Note: the PDK is modified. The flow below ran on ASAP7 with modified .lib files, in which the cells' delays, pin capacitances and power were randomly rescaled. The results are therefore not those of the original ASAP7. The other PDK files (.lef, .gds, wire RC) are unchanged.

$ cat config.mk
export PLATFORM = asap7
export DESIGN_NAME = io_port_ctrl
export DESIGN_NICKNAME = d
export VERILOG_FILES = /design/src/rtl/io_port_pkg.sv /design/src/rtl/io_sync.sv /design/src/rtl/io_port_ctrl.sv
export SDC_FILE = /design/constraint.sdc
export NUM_CORES = 1
export LEC_CHECK = 0
export BC_NLDM_LIB_FILES = /design/modified/asap7sc7p5t_AO_RVT_FF_nldm_211120.lib /design/modified/asap7sc7p5t_INVBUF_RVT_FF_nldm_220122.lib /design/modified/asap7sc7p5t_OA_RVT_FF_nldm_211120.lib /design/modified/asap7sc7p5t_SIMPLE_RVT_FF_nldm_211120.lib /design/modified/asap7sc7p5t_SEQ_RVT_FF_nldm_220123.lib
export BUFFER_PORTS_ARGS = -buffer_cell BUFx4_ASAP7_75t_R
export CORE_MARGIN = 3
export CORE_UTILIZATION = 50
export CORNER = BC
export CTS_CLUSTER_DIAMETER = 15
export DETAILED_ROUTE_END_ITERATION = 7
export HOLD_SLACK_MARGIN = 15.0
export PLACE_DENSITY = 0.88
export SLEW_MARGIN = 0
export SYNTH_ARGS = -nofsm -noshare
export SYNTH_HDL_FRONTEND = slang
export SYNTH_SLANG_ARGS = --single-unit
$ cat constraint.sdc
# times in ps, capacitances in fF
create_clock -name clk -period 160 [get_ports clk]
set_input_delay 16 -clock clk [delete_from_list [all_inputs] [get_ports clk]]
set_output_delay 16 -clock clk [all_outputs]
set_load 1 [all_outputs]
$ cat src/rtl/io_port_pkg.sv
// Shared address map, STATUS bit positions and FSM state types for io_port_ctrl.
package io_port_pkg;

    localparam logic [4:0] OUT_BASE    = 5'd0;
    localparam logic [4:0] IN_BASE     = 5'd8;
    localparam logic [4:0] ADDR_STATUS = 5'd16;
    localparam logic [4:0] ADDR_TX     = 5'd17;
    localparam logic [4:0] ADDR_RX     = 5'd18;

    localparam int unsigned ST_TX_BUSY = 0;
    localparam int unsigned ST_RX_FULL = 1;
    localparam int unsigned ST_TX_OVF  = 2;
    localparam int unsigned ST_RX_OVR  = 3;

    // Consecutive FULL+rx_valid cycles that flag an overrun
    localparam int unsigned OVR_LIMIT = 16;

    typedef enum logic {TX_IDLE, TX_SEND} tx_state_e;
    typedef enum logic {RX_EMPTY, RX_FULL} rx_state_e;

endpackage

$ cat src/rtl/io_sync.sv
// Multi-stage flip-flop synchroniser for a bus of asynchronous inputs.
module io_sync #(
    parameter int unsigned STAGES = 2,
    parameter int unsigned WIDTH  = 1
) (
    input  logic             clk_i,
    input  logic             reset_i,
    input  logic [WIDTH-1:0] d_i,
    output logic [WIDTH-1:0] q_o
);

    logic [WIDTH-1:0] sync_q [STAGES];

    always_ff @(posedge clk_i) begin
        if (reset_i) begin
            for (int unsigned i = 0; i < STAGES; i++) sync_q[i] <= '0;
        end else begin
            sync_q[0] <= d_i;
            for (int unsigned i = 1; i < STAGES; i++) sync_q[i] <= sync_q[i-1];
        end
    end

    assign q_o = sync_q[STAGES-1];

endmodule

$ cat src/rtl/io_port_ctrl.sv
// Memory-mapped I/O controller: output latches, synchronised inputs,
// and a TX/RX channel with valid/ready handshakes and a status register.
module io_port_ctrl
    import io_port_pkg::*;
#(
    parameter int unsigned SYNC_STAGES = 2
) (
    input  logic         clk,
    input  logic         reset,
    input  logic [4:0]   dirport,
    input  logic [15:0]  outport,
    input  logic         we,
    output logic [15:0]  inport,
    input  logic [127:0] pin_in,
    output logic [127:0] pout,
    output logic [15:0]  tx_data,
    output logic         tx_valid,
    input  logic         tx_ready,
    input  logic [15:0]  rx_data,
    input  logic         rx_valid,
    output logic         rx_ready
);

    logic [15:0]  lat_q [8];
    logic [127:0] pin_sync;
    tx_state_e    tx_state_q;
    rx_state_e    rx_state_q;
    logic [15:0]  tx_data_q, rx_data_q;
    logic         tx_ovf_q, rx_ovr_q;
    logic [3:0]   ovr_cnt_q;
    logic [15:0]  status;
    logic         wr_out, wr_status, wr_tx, wr_rx;

    assign wr_out    = we && (dirport[4:3] == OUT_BASE[4:3]);
    assign wr_status = we && (dirport == ADDR_STATUS);
    assign wr_tx     = we && (dirport == ADDR_TX);
    assign wr_rx     = we && (dirport == ADDR_RX);

    io_sync #(.STAGES(SYNC_STAGES), .WIDTH(128)) u_sync (
        .clk_i   (clk),
        .reset_i (reset),
        .d_i     (pin_in),
        .q_o     (pin_sync)
    );

    always_ff @(posedge clk) begin
        if (reset) begin
            for (int unsigned k = 0; k < 8; k++) lat_q[k] <= '0;
        end else if (wr_out) begin
            lat_q[dirport[2:0]] <= outport;
        end
    end

    always_comb begin
        pout = '0;
        for (int unsigned k = 0; k < 8; k++) pout[16*k +: 16] = lat_q[k];
    end

    // A TXDATA write while SEND is dropped, even on the handshake edge
    always_ff @(posedge clk) begin
        if (reset) begin
            tx_state_q <= TX_IDLE;
            tx_data_q  <= '0;
            tx_ovf_q   <= 1'b0;
        end else begin
            if (wr_status && outport[ST_TX_OVF]) tx_ovf_q <= 1'b0;
            case (tx_state_q)
                TX_IDLE: begin
                    if (wr_tx) begin
                        tx_data_q  <= outport;
                        tx_state_q <= TX_SEND;
                    end
                end
                TX_SEND: begin
                    if (tx_ready) tx_state_q <= TX_IDLE;
                    if (wr_tx)    tx_ovf_q   <= 1'b1;
                end
            endcase
        end
    end

    assign tx_valid = (tx_state_q == TX_SEND);
    assign tx_data  = tx_data_q;

    // Overrun counter saturates, so a stall that persists re-flags after a clear
    always_ff @(posedge clk) begin
        if (reset) begin
            rx_state_q <= RX_EMPTY;
            rx_data_q  <= '0;
            rx_ovr_q   <= 1'b0;
            ovr_cnt_q  <= '0;
        end else begin
            if (wr_status && outport[ST_RX_OVR]) rx_ovr_q <= 1'b0;
            case (rx_state_q)
                RX_EMPTY: begin
                    ovr_cnt_q <= '0;
                    if (rx_valid) begin
                        rx_data_q  <= rx_data;
                        rx_state_q <= RX_FULL;
                    end
                end
                RX_FULL: begin
                    if (rx_valid) begin
                        if (ovr_cnt_q == 4'(OVR_LIMIT - 1)) rx_ovr_q <= 1'b1;
                        else                                ovr_cnt_q <= ovr_cnt_q + 4'd1;
                    end else begin
                        ovr_cnt_q <= '0;
                    end
                    if (wr_rx) rx_state_q <= RX_EMPTY;
                end
            endcase
        end
    end

    assign rx_ready = (rx_state_q == RX_EMPTY) && !reset;

    always_comb begin
        status              = '0;
        status[ST_TX_BUSY]  = tx_valid;
        status[ST_RX_FULL]  = (rx_state_q == RX_FULL);
        status[ST_TX_OVF]   = tx_ovf_q;
        status[ST_RX_OVR]   = rx_ovr_q;
    end

    always_comb begin
        inport = '0;
        if (dirport[4:3] == OUT_BASE[4:3])     inport = lat_q[dirport[2:0]];
        else if (dirport[4:3] == IN_BASE[4:3]) inport = pin_sync[{dirport[2:0], 4'b0000} +: 16];
        else if (dirport == ADDR_STATUS)       inport = status;
        else if (dirport == ADDR_RX)           inport = rx_data_q;
    end

endmodule

$ cat asap7_excerpts/config.mk
# From asap7/config.mk (excerpt)
# A value set with ?= is a default, which the design's own settings replace.
export DONT_USE_CELLS          = *x1p*_ASAP7* *xp*_ASAP7*
export DONT_USE_CELLS          += SDF* ICG*
export IO_PLACER_H             ?= M4
export IO_PLACER_V             ?= M5
export MIN_ROUTING_LAYER       ?= M2
export MIN_CLK_ROUTING_LAYER   ?= M4
export MAX_ROUTING_LAYER       ?= M7
$ cat asap7_excerpts/tech.lef
# From asap7/lef/asap7_tech_1x_201209.lef (excerpt)
LAYER M2
  TYPE ROUTING ;
  DIRECTION HORIZONTAL ;
  WIDTH 0.018 ;
  PITCH 0.045 0.036 ;
END M2
LAYER M3
  TYPE ROUTING ;
  DIRECTION VERTICAL ;
  PITCH 0.036 ;
  WIDTH 0.018 ;
END M3
LAYER M4
  TYPE ROUTING ;
  DIRECTION HORIZONTAL ;
  PITCH 0.048 ;
  WIDTH 0.024 ;
END M4
LAYER M5
  TYPE ROUTING ;
  DIRECTION VERTICAL ;
  PITCH 0.048 ;
  WIDTH 0.024 ;
END M5
LAYER M6
  TYPE ROUTING ;
  DIRECTION HORIZONTAL ;
  PITCH 0.064 ;
  WIDTH 0.032 ;
END M6
LAYER M7
  TYPE ROUTING ;
  DIRECTION VERTICAL ;
  PITCH 0.064 ;
  WIDTH 0.032 ;
  TYPE ROUTING ;
  DIRECTION VERTICAL ;
END M7
# From asap7/lef/asap7sc7p5t_28_R_1x_220121a.lef (excerpt)
SITE asap7sc7p5t
  CLASS CORE ;
  SIZE 0.054 BY 0.270 ;
END asap7sc7p5t
$ cat asap7_excerpts/setRC.tcl
# From asap7/setRC.tcl (excerpt)
# kohm/um and fF/um, for estimates until the routed wires are extracted.
set_layer_rc -layer M2 -resistance 4.62311E-02 -capacitance 1.84542E-01
set_layer_rc -layer M3 -resistance 3.63251E-02 -capacitance 1.53955E-01
set_layer_rc -layer M4 -resistance 2.03083E-02 -capacitance 1.89434E-01
set_layer_rc -layer M5 -resistance 1.93005E-02 -capacitance 1.71593E-01
set_layer_rc -layer M6 -resistance 1.18619E-02 -capacitance 1.76146E-01
set_layer_rc -layer M7 -resistance 1.25311E-02 -capacitance 1.47030E-01
set_wire_rc -signal -resistance 3.23151E-02 -capacitance 1.73323E-01
set_wire_rc -clock -resistance 5.13971E-02 -capacitance 1.44549E-01
$ cat asap7_excerpts/modified/cells.lib
/* Modified .lib (not the original ASAP7 values) */
/* Excerpt of the modified library that the flow read. It holds, for a selection of cell families,
   the type with the most instances after synthesis of the first run. It also covers part of the
   worst setup path after layout of the first run. Some of that path's arcs have their delay table,
   with only the index points near the path's slews and loads. Where several tables fit an arc's
   edges, the slowest sets its delay; tables that set no delay on this path are left out. Further
   tables are examples, with their first few index points only. Units and nominal conditions, the
   same in each file, are given once. Everything else is left out. */
/* /design/modified/asap7sc7p5t_AO_RVT_FF_nldm_211120.lib (modified) */
library (asap7sc7p5t_AO_RVT_FF_nldm_211120) {
  delay_model : table_lookup;
  capacitive_load_unit (1,ff);
  leakage_power_unit : "1pW";
  time_unit : "1ps";
  voltage_unit : "1V";
  input_threshold_pct_fall : 50;
  input_threshold_pct_rise : 50;
  nom_voltage : 0.77;
  output_threshold_pct_fall : 50;
  output_threshold_pct_rise : 50;
  slew_lower_threshold_pct_fall : 10;
  slew_lower_threshold_pct_rise : 10;
  slew_upper_threshold_pct_fall : 90;
  slew_upper_threshold_pct_rise : 90;
  lu_table_template (delay_template_7x7_x1) {
    variable_1 : input_net_transition;
    variable_2 : total_output_net_capacitance;
  }
  cell (AO21x1_ASAP7_75t_R) {
    area : 0.08748;
    leakage_power () {
      value : 98.4181;
    }
    pin (Y) {
      direction : output;
      function : "(A1 * A2) + (B)";
      max_capacitance : 46.08;
      timing () {
        related_pin : "B";
        timing_sense : positive_unate;
        timing_type : combinational;
        when : "(!A1 * A2)";
        cell_fall (delay_template_7x7_x1) {
          index_1 ("5, 10, 20");
          index_2 ("1.44, 2.88");
          values ( \
            "13.9068, 16.9787", \
            "14.8112, 17.8739", \
            "16.5205, 19.6018" \
          );
        }
      }
    }
    pin (A1) {
      direction : input;
      capacitance : 0.477406;
    }
    pin (A2) {
      direction : input;
      capacitance : 0.488313;
    }
    pin (B) {
      direction : input;
      capacitance : 0.488537;
    }
  }
}
/* /design/modified/asap7sc7p5t_INVBUF_RVT_FF_nldm_220122.lib (modified) */
library (asap7sc7p5t_INVBUF_RVT_FF_nldm_211120) {
  lu_table_template (delay_template_7x7_x1) {
    variable_1 : input_net_transition;
    variable_2 : total_output_net_capacitance;
  }
  cell (BUFx2_ASAP7_75t_R) {
    area : 0.0729;
    leakage_power () {
      value : 106.114;
    }
    pin (Y) {
      direction : output;
      function : "A";
      max_capacitance : 92.16;
    }
    pin (A) {
      direction : input;
      capacitance : 0.519338;
    }
  }
  cell (BUFx4f_ASAP7_75t_R) {
    area : 0.11664;
    pin (Y) {
      direction : output;
      function : "A";
      max_capacitance : 184.32;
      timing () {
        related_pin : "A";
        timing_sense : positive_unate;
        timing_type : combinational;
        cell_fall (delay_template_7x7_x1) {
          index_1 ("10, 20");
          index_2 ("2.88, 5.76");
          values ( \
            "11.6042, 13.3582", \
            "14.0526, 15.7715" \
          );
        }
      }
    }
    pin (A) {
      direction : input;
      capacitance : 0.980955;
    }
  }
  cell (INVx1_ASAP7_75t_R) {
    area : 0.04374;
    leakage_power () {
      value : 41.0964;
    }
    pin (Y) {
      direction : output;
      function : "!A";
      max_capacitance : 46.08;
      timing () {
        related_pin : "A";
        timing_sense : negative_unate;
        timing_type : combinational;
        cell_rise (delay_template_7x7_x1) {
          index_1 ("5, 10");
          index_2 ("0.72, 1.44");
          values ( \
            "6.38359, 8.81087", \
            "8.20021, 10.8778" \
          );
        }
      }
    }
    pin (A) {
      direction : input;
      capacitance : 0.799948;
    }
  }
}
/* /design/modified/asap7sc7p5t_OA_RVT_FF_nldm_211120.lib (modified) */
library (asap7sc7p5t_OA_RVT_FF_nldm_211120) {
  lu_table_template (delay_template_7x7_x1) {
    variable_1 : input_net_transition;
    variable_2 : total_output_net_capacitance;
  }
  power_lut_template (power_template_7x7_x1) {
    variable_1 : input_transition_time;
    variable_2 : total_output_net_capacitance;
  }
  cell (OA211x2_ASAP7_75t_R) {
    area : 0.11664;
    pin (Y) {
      direction : output;
      function : "(A1 * B * C) + (A2 * B * C)";
      max_capacitance : 92.16;
      timing () {
        related_pin : "B";
        timing_sense : positive_unate;
        timing_type : combinational;
        when : "(A1 * A2 * C)";
        cell_fall (delay_template_7x7_x1) {
          index_1 ("5, 10, 20, 40");
          index_2 ("1.44, 2.88");
          values ( \
            "19.9453, 22.1908", \
            "21.1805, 23.4235", \
            "23.6201, 25.8663", \
            "29.049, 31.27" \
          );
        }
      }
    }
    pin (A1) {
      direction : input;
      capacitance : 0.454579;
    }
    pin (A2) {
      direction : input;
      capacitance : 0.479152;
    }
    pin (B) {
      direction : input;
      capacitance : 0.367094;
    }
    pin (C) {
      direction : input;
      capacitance : 0.375699;
    }
  }
  cell (OA21x2_ASAP7_75t_R) {
    area : 0.10206;
    leakage_power () {
      value : 107.738;
    }
    pin (Y) {
      direction : output;
      function : "(A1 * B) + (A2 * B)";
      max_capacitance : 92.16;
      internal_power () {
        related_pin : "B";
        when : "(!A1 * A2)";
        rise_power (power_template_7x7_x1) {
          index_1 ("5, 10, 20");
          index_2 ("1.44, 2.88");
          values ( \
            "0.13266, 0.138799", \
            "0.129055, 0.134787", \
            "0.126149, 0.130251" \
          );
        }
      }
    }
    pin (A1) {
      direction : input;
      capacitance : 0.51942;
    }
    pin (A2) {
      direction : input;
      capacitance : 0.544732;
    }
    pin (B) {
      direction : input;
      capacitance : 0.53451;
    }
  }
}
/* /design/modified/asap7sc7p5t_SIMPLE_RVT_FF_nldm_211120.lib (modified) */
library (asap7sc7p5t_SIMPLE_RVT_FF_nldm_250407) {
  lu_table_template (delay_template_7x7) {
    variable_1 : input_net_transition;
    variable_2 : total_output_net_capacitance;
  }
  power_lut_template (power_template_7x7) {
    variable_1 : input_transition_time;
    variable_2 : total_output_net_capacitance;
  }
  cell (AND2x2_ASAP7_75t_R) {
    area : 0.08748;
    cell_leakage_power : 110.581;
    leakage_power () {
      value : 110.581;
    }
    pin (Y) {
      direction : output;
      function : "(A * B)";
      max_capacitance : 92.16;
      timing () {
        related_pin : "A";
        timing_sense : positive_unate;
        timing_type : combinational;
        cell_rise (delay_template_7x7) {
          index_1 ("5, 10");
          index_2 ("1.44, 2.88, 5.76");
          values ( \
            "11.7278, 13.736, 17.2001", \
            "12.5106, 14.5169, 17.9764" \
          );
        }
      }
      internal_power () {
        related_pin : "B";
        rise_power (power_template_7x7) {
          index_1 ("5, 10, 20");
          index_2 ("1.44, 2.88, 5.76");
          values ( \
            "0.363809, 0.375958, 0.387651", \
            "0.358307, 0.368927, 0.381803", \
            "0.351384, 0.357953, 0.371745" \
          );
        }
      }
    }
    pin (A) {
      direction : input;
      capacitance : 0.627735;
    }
    pin (B) {
      direction : input;
      capacitance : 0.640482;
    }
  }
  cell (NAND2x1_ASAP7_75t_R) {
    area : 0.08748;
    cell_leakage_power : 87.6274;
    leakage_power () {
      value : 87.6274;
    }
    pin (Y) {
      direction : output;
      function : "(!A) + (!B)";
      max_capacitance : 46.08;
      timing () {
        related_pin : "A";
        timing_sense : negative_unate;
        timing_type : combinational;
        cell_fall (delay_template_7x7) {
          index_1 ("20, 40, 80");
          index_2 ("1.44, 2.88");
          values ( \
            "9.3612, 12.6879", \
            "11.1635, 15.1727", \
            "13.001, 18.3119" \
          );
        }
      }
    }
    pin (A) {
      direction : input;
      capacitance : 1.12214;
    }
    pin (B) {
      direction : input;
      capacitance : 1.12377;
    }
  }
  cell (NOR2x1_ASAP7_75t_R) {
    area : 0.08748;
    cell_leakage_power : 34.8634;
    leakage_power () {
      value : 34.8634;
    }
    pin (Y) {
      direction : output;
      function : "(!A * !B)";
      max_capacitance : 46.08;
      timing () {
        related_pin : "A";
        timing_sense : negative_unate;
        timing_type : combinational;
        cell_rise (delay_template_7x7) {
          index_1 ("5, 10");
          index_2 ("0.72, 1.44, 2.88");
          values ( \
            "6.10934, 7.81028, 11.1371", \
            "7.20671, 8.96194, 12.3054" \
          );
        }
      }
    }
    pin (A) {
      direction : input;
      capacitance : 0.871552;
    }
    pin (B) {
      direction : input;
      capacitance : 0.883352;
    }
  }
  cell (OR3x1_ASAP7_75t_R) {
    area : 0.08748;
    cell_leakage_power : 58.2454;
    leakage_power () {
      value : 58.2454;
    }
    pin (Y) {
      direction : output;
      function : "(A) + (B) + (C)";
      max_capacitance : 46.08;
      timing () {
        related_pin : "C";
        timing_sense : positive_unate;
        timing_type : combinational;
        cell_fall (delay_template_7x7) {
          index_1 ("5, 10");
          index_2 ("0.72, 1.44");
          values ( \
            "20.1431, 22.7615", \
            "21.0451, 23.6626" \
          );
        }
      }
    }
    pin (A) {
      direction : input;
      capacitance : 0.503345;
    }
    pin (B) {
      direction : input;
      capacitance : 0.472154;
    }
    pin (C) {
      direction : input;
      capacitance : 0.497626;
    }
  }
}
/* /design/modified/asap7sc7p5t_SEQ_RVT_FF_nldm_220123.lib (modified) */
library (asap7sc7p5t_SEQ_RVT_FF_nldm_220123) {
  lu_table_template (delay_template_7x7) {
    variable_1 : input_net_transition;
    variable_2 : total_output_net_capacitance;
  }
  power_lut_template (passive_power_template_7x1) {
    variable_1 : input_transition_time;
  }
  cell (DFFHQNx1_ASAP7_75t_R) {
    area : 0.2916;
    leakage_power () {
      value : 100.968;
    }
    pin (QN) {
      direction : output;
      function : "IQN";
      max_capacitance : 46.08;
      timing () {
        related_pin : "CLK";
        timing_sense : non_unate;
        timing_type : rising_edge;
        cell_rise (delay_template_7x7) {
          index_1 ("10, 20, 40");
          index_2 ("2.88, 5.76");
          values ( \
            "46.7165, 56.4019", \
            "49.4709, 59.1361", \
            "53.4035, 63.0676" \
          );
        }
      }
    }
    pin (CLK) {
      direction : input;
      capacitance : 0.428048;
      internal_power () {
        when : "(!D * !QN)";
        fall_power (passive_power_template_7x1) {
          index_1 ("5, 10, 20");
          values ( \
            "0.554753, 0.550275, 0.54629" \
          );
        }
      }
    }
    pin (D) {
      direction : input;
      capacitance : 0.509507;
    }
    ff (IQN,IQNN) {
      clocked_on : "CLK";
      next_state : "!D";
    }
  }
}
The following results are with the modified .lib, not the original.
# --- The excerpt's cells in the synthesized netlist of the first run ---
synth_cell_usage:
  columns: ["lib_cell", "count", "total_area_um2"]
  rows:
  - ["DFFHQNx1", 424, 123.638]
  - ["INVx1", 211, 9.229]
  - ["AND2x2", 177, 15.484]
  - ["BUFx2", 156, 11.372]
  - ["NOR2x1", 141, 12.335]
  - ["OA21x2", 128, 13.064]
  - ["AO21x1", 115, 10.060]
  - ["OA211x2", 110, 12.830]
  - ["NAND2x1", 97, 8.486]
  - ["OR3x1", 44, 3.849]
  - ["other types (19)", 200, 24.582]
  - ["all cells", 1803, 244.929]

# --- Cell delays on the worst setup path of the routed design of the first run ---
# Loads are pin plus wire capacitance. Wire resistance can move a delay away from a plain table lookup.
layout_path_start:
  kind: "register to output"
  launch_clock_arrival_ps: 54.0
layout_arcs:
  columns: ["lib_cell", "arc", "edges", "wire_delay_in_ps", "input_slew_ps", "fanout", "load_cap_fF", "cell_delay_ps"]
  rows:
  - ["DFFHQNx1", "CLK to QN", "rise to rise", 0.0, 11.4, 2, 3.04, 47.5]
  - ["NAND2x1", "A to Y", "rise to fall", 0.5, 28.9, 1, 1.69, 10.7]
  - ["OA211x2", "B to Y", "fall to fall", 0.3, 14.1, 1, 0.65, 20.9]
  - ["OR3x1", "C to Y", "fall to fall", 0.1, 7.2, 1, 0.89, 21.1]
  - ["AO32x1", "A1 to Y", "fall to fall", 0.1, 9.5, 1, 0.68, 16.1]
  - ["AO21x1", "B to Y", "fall to fall", 0.0, 6.9, 1, 2.35, 16.0]
  - ["BUFx4f", "A to Y", "fall to fall", 0.4, 12.8, 1, 1.73, 11.5]
layout_capture:
  t_arrival_ps: 199.6
  t_required_ps: 144.0
  setup_slack_ps: -55.6

The following results are with the modified .lib, not the original.
==> results of run 1 <==
## logic make-up after synthesis
family,count (synthesis)
AOI/OAI and AO/OA,513
buffers and inverters,389
DFF,424
and+or+nand+nor,477
## power by group
| group | internal (mW) | switching [mW] | total, mW | leakage (nW) |
|---|---|---|---|---|
| registers | 3.14 | 0.0784 | 3.22 | 46.2 |
| clock network | 1.16 | 1.23 | 2.40 | 9.84 |
| logic | 0.653 | 0.568 | 1.22 | 185 |
| total | 4.96 | 1.88 | 6.84 | 241 |
## layout make-up
class	instances	area (um^2)	share of cell area
clock buffers	32	8.05	0.0229
clock inverters	4	0.277	0.000788
inverters	211	9.29	0.0264
multi-input cells	990	97.8	0.278
flip-flops and latches	424	124	0.352
well taps	162	4.72	0.0134
repair buffers	1287	108	0.306
## Yosys cell counts, drive strengths merged (2+ instances only)
master / count
NAND2: 97
AND5: 2
AO221: 5
BUF: 178
OA211: 110
AND4: 3
AO32: 59
AND3: 7
OA21: 128
OA222: 2
OR3: 44
AOI211: 2
AO211: 3
AND2: 177
DFFHQN: 424
OAI21: 70
INV: 211
OR2: 3
AO21: 115
AOI22: 13
OR5: 2
OAI22: 4
NOR2: 141
## worst reg2reg max path, stage by stage (launching register included)
cell and delay [ps]:
DFFHQNx2 53, BUFx3 15, NAND2x1 8, BUFx3 28, NAND2x1 15, OA211x2 22
BUFx2 11
## flip-flops by register name, summed over array words and instances (netlist names)
name / cells
ovr_cnt_q: 4
tx_valid: 1
rx_ovr_q: 1
rx_state_q: 1
tx_ovf_q: 1
rx_data_q: 16
u_sync.sync_q: 256
tx_data: 16
lat_q: 128
## routing by layer
metal | track usage | routed length (um) | share of wire
M2 | 0.207 | 2490 | 0.26
M3 | 0.251 | 4930 | 0.51
M4 | 0.0588 | 1390 | 0.15
M5 | 0.0476 | 721 | 0.075
M6 | 0 | 15 | 0.0016
M7 | 0 | 27 | 0.0028
## final timing paths
check / from / end / slack, ps / cells past startpoint
min reg2reg: u_sync.sync_q[0][0]$_SDFF_PP0_ / u_sync.sync_q[0][128]$_SDFF_PP0_ / 26 / 1
max: lat_q[3][14]$_SDFFCE_PN0P_ / inport[14] / -56 / 6
max reg2reg: rx_state_q$_SDFF_PP0_ / rx_data_q[4]$_SDFFE_PP0P_ / 5 / 6
min: dirport[2] / lat_q[3][0]$_SDFFCE_PN0P_ / 15 / 5
## timing repair
item / 4_1_cts / 5_1_grt
hold buffers: 460 / 357
setup buffers: 23 / 10
gates resized for setup: 19 / 8
pin swaps: 50 / 39
endpoints found under the setup margin: 17 / 23
endpoints found under the hold margin: 296 / 270
## metrics by stage
step | util | hold slack [ps] | instances | total power, mW | TNS [ps]
2_1_floorplan | - | 15.2 | 1803 | 3.75 | 0
3_3_place_gp | 0.580 | 29.0 | 2225 | 4.04 | -1407
3_5_place_dp | 0.580 | 28.9 | 2225 | 4.05 | -1478
4_1_cts | 0.672 | -20.4 | 2744 | 6.51 | -752
5_1_grt | 0.728 | 14.5 | 3110 | 6.92 | -845
6_report | 0.728 | 15.3 | 3110 | 6.84 | -802
==> run metrics, run 1 <==
outcome=finished with violations; failing checks=setup timing; net count after synthesis=1973; Avg Vias per Cell=7.33; CP Buf/Inv Count=1; CORE AREA=483 um^2; LEAKAGE=241 nW; drt pass-1 iters=4; mean post-synth cell area=0.136 um^2; post-synthesis simple-gate area fraction=0.171; Hold Path Class=primary input to register; Crit. End Element=output port; TritonCTS clock tree=done; total grt overflow=0; Tot GR Track Use=0.116; XOR/XNOR Fraction of Synth Area=0; CP max FO=2; WP data required=~140 ps; Worst setup SP type=register; die span in x=28.1 um; wire length of the first global-routing pass=~11000 um; via count=between 20000 and 25000; Max-Cap Viols=0; vias in the first global route=18800; slowest CP cell=DFFHQNx1; Initial Util=0.507; Period minus WS final=roughly 220 ps; Post-synth top flop=DFFHQNx1; share of layout cells above drive strength 1=0.594; dpl ws=-16.3 ps; worst-path cell chain=NAND2x1 -> OA211x2 -> OR3x1 -> AO32x1 -> AO21x1 -> BUFx4f; synthesized instance count=1803; pwr/cell area=19500 nW/um^2; Max Slew Vio Count=0; cell family with most CP delay=compound AO/OA/AOI/OAI gates; clock buffer count from CTS=21; post-synthesis cell type with the largest combined area=DFFHQNx1; Routed Antenna Nets=0; main combinational cell family by area after synthesis=compound AO/OA/AOI/OAI gates; setup ws final=-55.6 ps; peak supply drop=~0.018 V; mapped cell area=245 um^2; fmax=roughly 4.6 GHz; final hold vios=0; number of H-tree levels=1; Iter 0 DRT Violations=651; DP HPWL=roughly 5400 um; CTS root buf=BUFx8; GP Congestion=0.603; sequential fraction of the synthesis area=0.505; # diodes=0; distinct cell type count after synthesis=29; # rows=81; Worst Max-Slew Pin Slew=217 ps; Placement Cell Area=280 um^2; IO Count=332; Skew-Pair Late Insertion Delay=55 ps; nets@finish=3105; P&R area growth vs syn=43.5%; clock tree sinks=roughly 420; Final period util=1.35; worst clock skew=3.52 ps; delay of the slowest critical-path stage=48 ps; critical path class=register to output port; top post-synthesis cells by area=DFFHQNx1 50%, AND2x2 6.3%, OA21x2 5.3%, OA211x2 5.2%, NOR2x1 5.0%; share of the synthesized area in the top cell type=0.505; maximum clock path buffer count=3; CTS clk-pin slew, worst paths=14 ps; CP arrival=roughly 200 ps; commonest non-fill, non-tap cell in the layout=BUFx2; FFs w/ async S/R, synth=0; fin area=approximately 350 um^2; Fillers=1712; full die area=between 700 and 800 um^2; commonest cells after routing, fill and taps aside=823 x BUFx2, 422 x DFFHQNx1, 311 x BUFx4; slew margin rel.=0.322; final WL=9580 um; Port Buffers=about 330; chip height=28.1 um; Residual DRC=0; pin count of the biggest net entering global routing=80; complex-gate fraction of the synthesized area=0.228; Avg WL per Cell=3.08 um; count of final setup violators=16; synth warn=1; Adder-Cell Fraction of Synth Area=0; flops & latches, synth=~420; RSZ-0062 raised after global routing=yes
Power figures use the tool's default switching activity.
==> run 2, diff against run 1 <==
Settings changed: SKIP_LAST_GASP set to 1.
The following results are with the modified .lib, not the original.
==> run metrics, run 2 (synthesis gave the netlist of run 1 again) <==
M4 WL post-DR=1420 um; Final period util=1.36; pin count of the biggest net entering global routing=80; FF-to-FF End=rx_data_q[3]$_SDFFE_PP0P_; Largest regs=u_sync.sync_q (256), lat_q (128); TritonCTS clock tree=done; drt pass-1 iters=4; Max-Cap Viols=0; worst clock skew=3.59 ps; peak supply drop=0.0183 V; WP data required=between 100 and 150 ps; # rows=81; wire length of the first global-routing pass=11400 um; CP max FO=2; CTS root buf=BUFx8; Hold Path Class=primary input to register; setup ws final=-57.2 ps; # diodes=0; Worst setup SP type=register; critical path class=register to output port; Avg Vias per Cell=7.32; Iter 0 DRT Violations=a little over 700; Fillers=~1700; slowest CP cell=DFFHQNx1; RR Startpoint=rx_state_q$_SDFF_PP0_; count of final setup violators=16; DP HPWL=approximately 5400 um; CP Launch Point=lat_q[3][14]$_SDFFCE_PN0P_; CORE AREA=just under 500 um^2; fmax=4.60 GHz; via count=22800; IO Count=332; Final TNS setup=-803 ps; CP Buf/Inv Count=1; Seq. cell area=124 um^2; failing checks=setup timing; Max Slew Vio Count=0; final WL=9570 um; clock buffer count from CTS=21; fin area=351 um^2; Avg WL per Cell=just over 3 um; chip height=around 28 um; slew margin rel.=0.278; reg2reg path depth=6; clock tree sinks=424; total grt overflow=0; LEAKAGE=241 nW; Multi-input gate area=97.8 um^2; Critical Path Stages=6; pwr/cell area=19400 nW/um^2; M2 wire length=2470 um; GP Congestion=0.603; worst-path cell chain=NAND2x1 -> OA211x2 -> OR3x1 -> AO32x1 -> AO21x1 -> BUFx4f; Period minus WS final=about 220 ps; commonest non-fill, non-tap cell in the layout=BUFx2; Tot GR Track Use=0.116; M3 wire len=a little under 5000 um; cell family with most CP delay=compound AO/OA/AOI/OAI gates; final hold vios=0; share of layout cells above drive strength 1=0.594; maximum clock path buffer count=3; Initial Util=0.507; max reg flops=256; CTS clk-pin slew, worst paths=between 10 and 15 ps; Crit. End Element=output port; Port Buffers=331; P&R area growth vs syn=43.5%; DR top layer=M7; outcome=finished with violations; number of H-tree levels=1; die span in x=28.1 um; vias in the first global route=18800; commonest cells after routing, fill and taps aside=823 x BUFx2, 422 x DFFHQNx1, 312 x BUFx4; full die area=791 um^2; RSZ-0062 raised after global routing=yes; Skew-Pair Late Insertion Delay=55 ps; largest register by flop count=u_sync.sync_q; Residual DRC=0; Placement Cell Area=~280 um^2; CP arrival=between 200 and 250 ps; nets@finish=approximately 3100; delay of the slowest critical-path stage=48 ps; r2r setup slk=3 ps; Routed Antenna Nets=0; CP endpoint=inport[14]; Worst Max-Slew Pin Slew=around 230 ps
-- run 2: tightest hold or removal path, cell delays in order --
cell and delay (ps):
BUFx2 8, BUFx2 9, BUFx4 14, BUFx2 18, OA21x2 15
-- run 2: per-stage QoR --
stage          hold slack [ps]  power [mW]  std cells  worst slack [ps]  utilization
2_1_floorplan             15.2        3.75       1803              5.04            -
3_3_place_gp              29.0        4.04       2225             -17.3        0.580
6_report                  14.9        6.83       3110             -57.2        0.728
3_5_place_dp              28.9        4.05       2225             -16.3        0.580
5_1_grt                   14.5        6.92       3110             -59.2        0.728
4_1_cts                  -20.4        6.51       2744             -55.1        0.672
-- run 2: what timing repair did --
item                                    4_1_cts  5_1_grt
hold buffers                                460      357
hold endpoints to repair                    296      270
gates resized for setup                      19        7
pin swaps                                    50       38
cloned                                        0        0
endpoints found under the setup margin       17       23
setup buffers                                23       10
-- run 2: worst min-delay path by stage --
stage | from | endpoint | slack [ps] | cells past startpoint
finish | outport[8] | lat_q[3][8]$_SDFFCE_PN0P_ | 15 | 5
global route | outport[8] | lat_q[4][8]$_SDFFCE_PN0P_ | 15 | 5
CTS | outport[15] | lat_q[4][15]$_SDFFCE_PN0P_ | -20 | 2
detailed placement | pin_in[49] | u_sync.sync_q[0][49]$_SDFF_PP0_ | 29 | 2
global placement | pin_in[10] | u_sync.sync_q[0][10]$_SDFF_PP0_ | 29 | 2
floorplan | pin_in[0] | u_sync.sync_q[0][0]$_SDFF_PP0_ | 15 | 1
-- run 2: report_power, final --
part / leakage [nW] / internal [mW] / total, mW / switching, mW
registers: 46.2 / 3.14 / 3.22 / 0.0784
logic: 185 / 0.653 / 1.22 / 0.567
clock network: 9.84 / 1.16 / 2.40 / 1.23
total: 241 / 4.96 / 6.83 / 1.88
-- run 2: area by class of cell --
type,count,area share
Timing Repair Buffer,1287,0.306
Inverter,211,0.0264
Sequential cell,424,0.352
Multi-Input combinational cell,990,0.278
Tap cell,162,0.0134
Clock inverter,4,0.000788
Clock buffer,32,0.0229
-- run 2: metal layers --
metal | up-vias | global-route usage
M7 | - | 0
M6 | 10 | 0
M5 | 20 | 0.0476
M4 | 406 | 0.0588
M3 | 2332 | 0.251
M2 | 11800 | 0.207
M1 | 8148 | -
==> run 3, diff against run 2 <==
==> constraint.sdc (replaced) <==
# times in ps, capacitances in fF
create_clock -name clk -period 160 [get_ports clk]
set_input_delay 8 -clock clk [delete_from_list [all_inputs] [get_ports clk]]
set_output_delay 8 -clock clk [all_outputs]
set_load 1 [all_outputs]
The following results are with the modified .lib, not the original.
==> run metrics, run 3 (synthesis gave the netlist of run 1 again) <==
Hold Path Class=primary input to register; Crit. End Element=output port; reg2reg path depth=5; LEAKAGE=247 nW; worst clock skew=roughly 7.5 ps; CTS clk-pin slew, worst paths=12 ps; fmax=between 4 and 5 GHz; Fillers=1550; critical path class=register to output port; setup ws final=-52.1 ps; # rows=81; RSZ-0062 raised after global routing=yes; hold wc startpoint=rx_data[1]; P&R area growth vs syn=48.0%; delay of the slowest critical-path stage=42 ps; IO Count=around 330; Port Buffers=331; CP max FO=2; Most common cell on crit path=OR3x1; GP Congestion=0.605; commonest cells after routing, fill and taps aside=990 x BUFx2, 423 x DFFHQNx1, 315 x BUFx4; Period minus WS final=212 ps; final hold vios=0; CTS root buf=BUFx8; DR top layer=M7; chip height=28.1 um; Largest regs=u_sync.sync_q (256), lat_q (128); wire length of the first global-routing pass=11100 um; worst-path cell chain=INVx1 -> OA211x2 -> OR3x1 -> AND3x1 -> OR3x1 -> BUFx4f; Max Slew Vio Count=0; Final period util=1.33; CP Launch Point=lat_q[6][3]$_SDFFCE_PN0P_; slowest CP cell=DFFHQNx1; DP HPWL=5350 um; clock tree sinks=around 420; max reg flops=256; Tot GR Track Use=0.113; # diodes=0; Worst setup SP type=register; clock buffer count from CTS=22; Residual DRC=0; Worst Max-Slew Pin Slew=179 ps; largest register by flop count=u_sync.sync_q; WP data required=152 ps; share of layout cells above drive strength 1=0.613; vias in the first global route=18300; slew margin rel.=0.440; nets@finish=3250; maximum clock path buffer count=3; CORE AREA=483 um^2; M2 wire length=approximately 2500 um; commonest non-fill, non-tap cell in the layout=BUFx2; final cell count without fillers=about 3300; failing checks=setup timing; drt pass-1 iters=5; Skew-Pair Late Insertion Delay=59 ps; hold slack final=16.0 ps; peak supply drop=0.0143 V; Routed Antenna Nets=0; full die area=791 um^2; Cells after DPL=2199; RR Startpoint=rx_state_q$_SDFF_PP0_; TritonCTS clock tree=done; number of H-tree levels=1; Final TNS setup=-694 ps; hold depth=7; final WL=9930 um; total grt overflow=0; outcome=finished with violations; die span in x=28.1 um; via count=23500; count of final setup violators=16; pwr/cell area=a little under 20000 nW/um^2; Initial Util=0.507; M4 WL post-DR=1450 um; Avg Vias per Cell=7.22; M3 wire len=roughly 5100 um; Iter 0 DRT Violations=717; pin count of the biggest net entering global routing=94; Avg WL per Cell=3.05 um; Tot Pwr=roughly 7 mW; Max-Cap Viols=0; CP arrival=204 ps
run 3: cell count changes in the layout (fill, tap and decap cells not counted), sizes merged:
cell,previous run,this run
CKINVDC,0,3
BUF,1319,1459
INV,215,220
run 3: worst paths after layout:
path                                                         end  slack [ps]
worst min-delay path                   rx_data_q[1]$_SDFFE_PP0P_          16
worst max-delay path                                   inport[3]         -52
worst max register to register         rx_data_q[8]$_SDFFE_PP0P_          12
worst min register to register  u_sync.sync_q[0][200]$_SDFF_PP0_          31
run 3: metrics by stage:
step	area [um^2]	setup WS, ps	util
CTS	323	-52.4	0.669
global route	363	-56.3	0.751
global placement	278	-0.113	0.575
floorplan	245	13.0	-
finish	363	-52.1	0.751
detailed placement	278	-1.87	0.575
run 3: metal layers:
layer / vias up / GRT usage
M7: - / 0
M6: 12 / 0
M5: 14 / 0.0425
M4: 436 / 0.0600
M3: 2323 / 0.245
M2: 12300 / 0.202
M1: 8441 / -
run 3: critical path: cells and delay by family, from the launching register on:
family,cells,cell delay [ps]
simple gates,3,59
flops,1,42
buf+inv,2,27
compound gates,1,18
run 3: timing repair:
item,in CTS,in global routing
endpoints found under the setup margin,17,17
hold buffers,455,534
cloned,0,0
resized for setup,22,0
setup buffers,23,9
pin swaps,58,41
hold endpoints to repair,307,277
run 3: area by class of cell:
type                            instances  area, um^2  share of cell area
Clock inverter                         12        1.74             0.00478
Inverter                              211        9.26              0.0255
Multi-Input combinational cell        990        97.8               0.270
Tap cell                              162        4.72              0.0130
Sequential cell                       424         124               0.341
Timing Repair Buffer                 1431         118               0.324
Clock buffer                           28        7.83              0.0216
run 3: report_power, final:
part           leakage (nW)  internal [mW]  switching (mW)
clock network          10.6           1.18            1.37
registers              46.2           3.14          0.0809
logic                   191          0.701           0.590
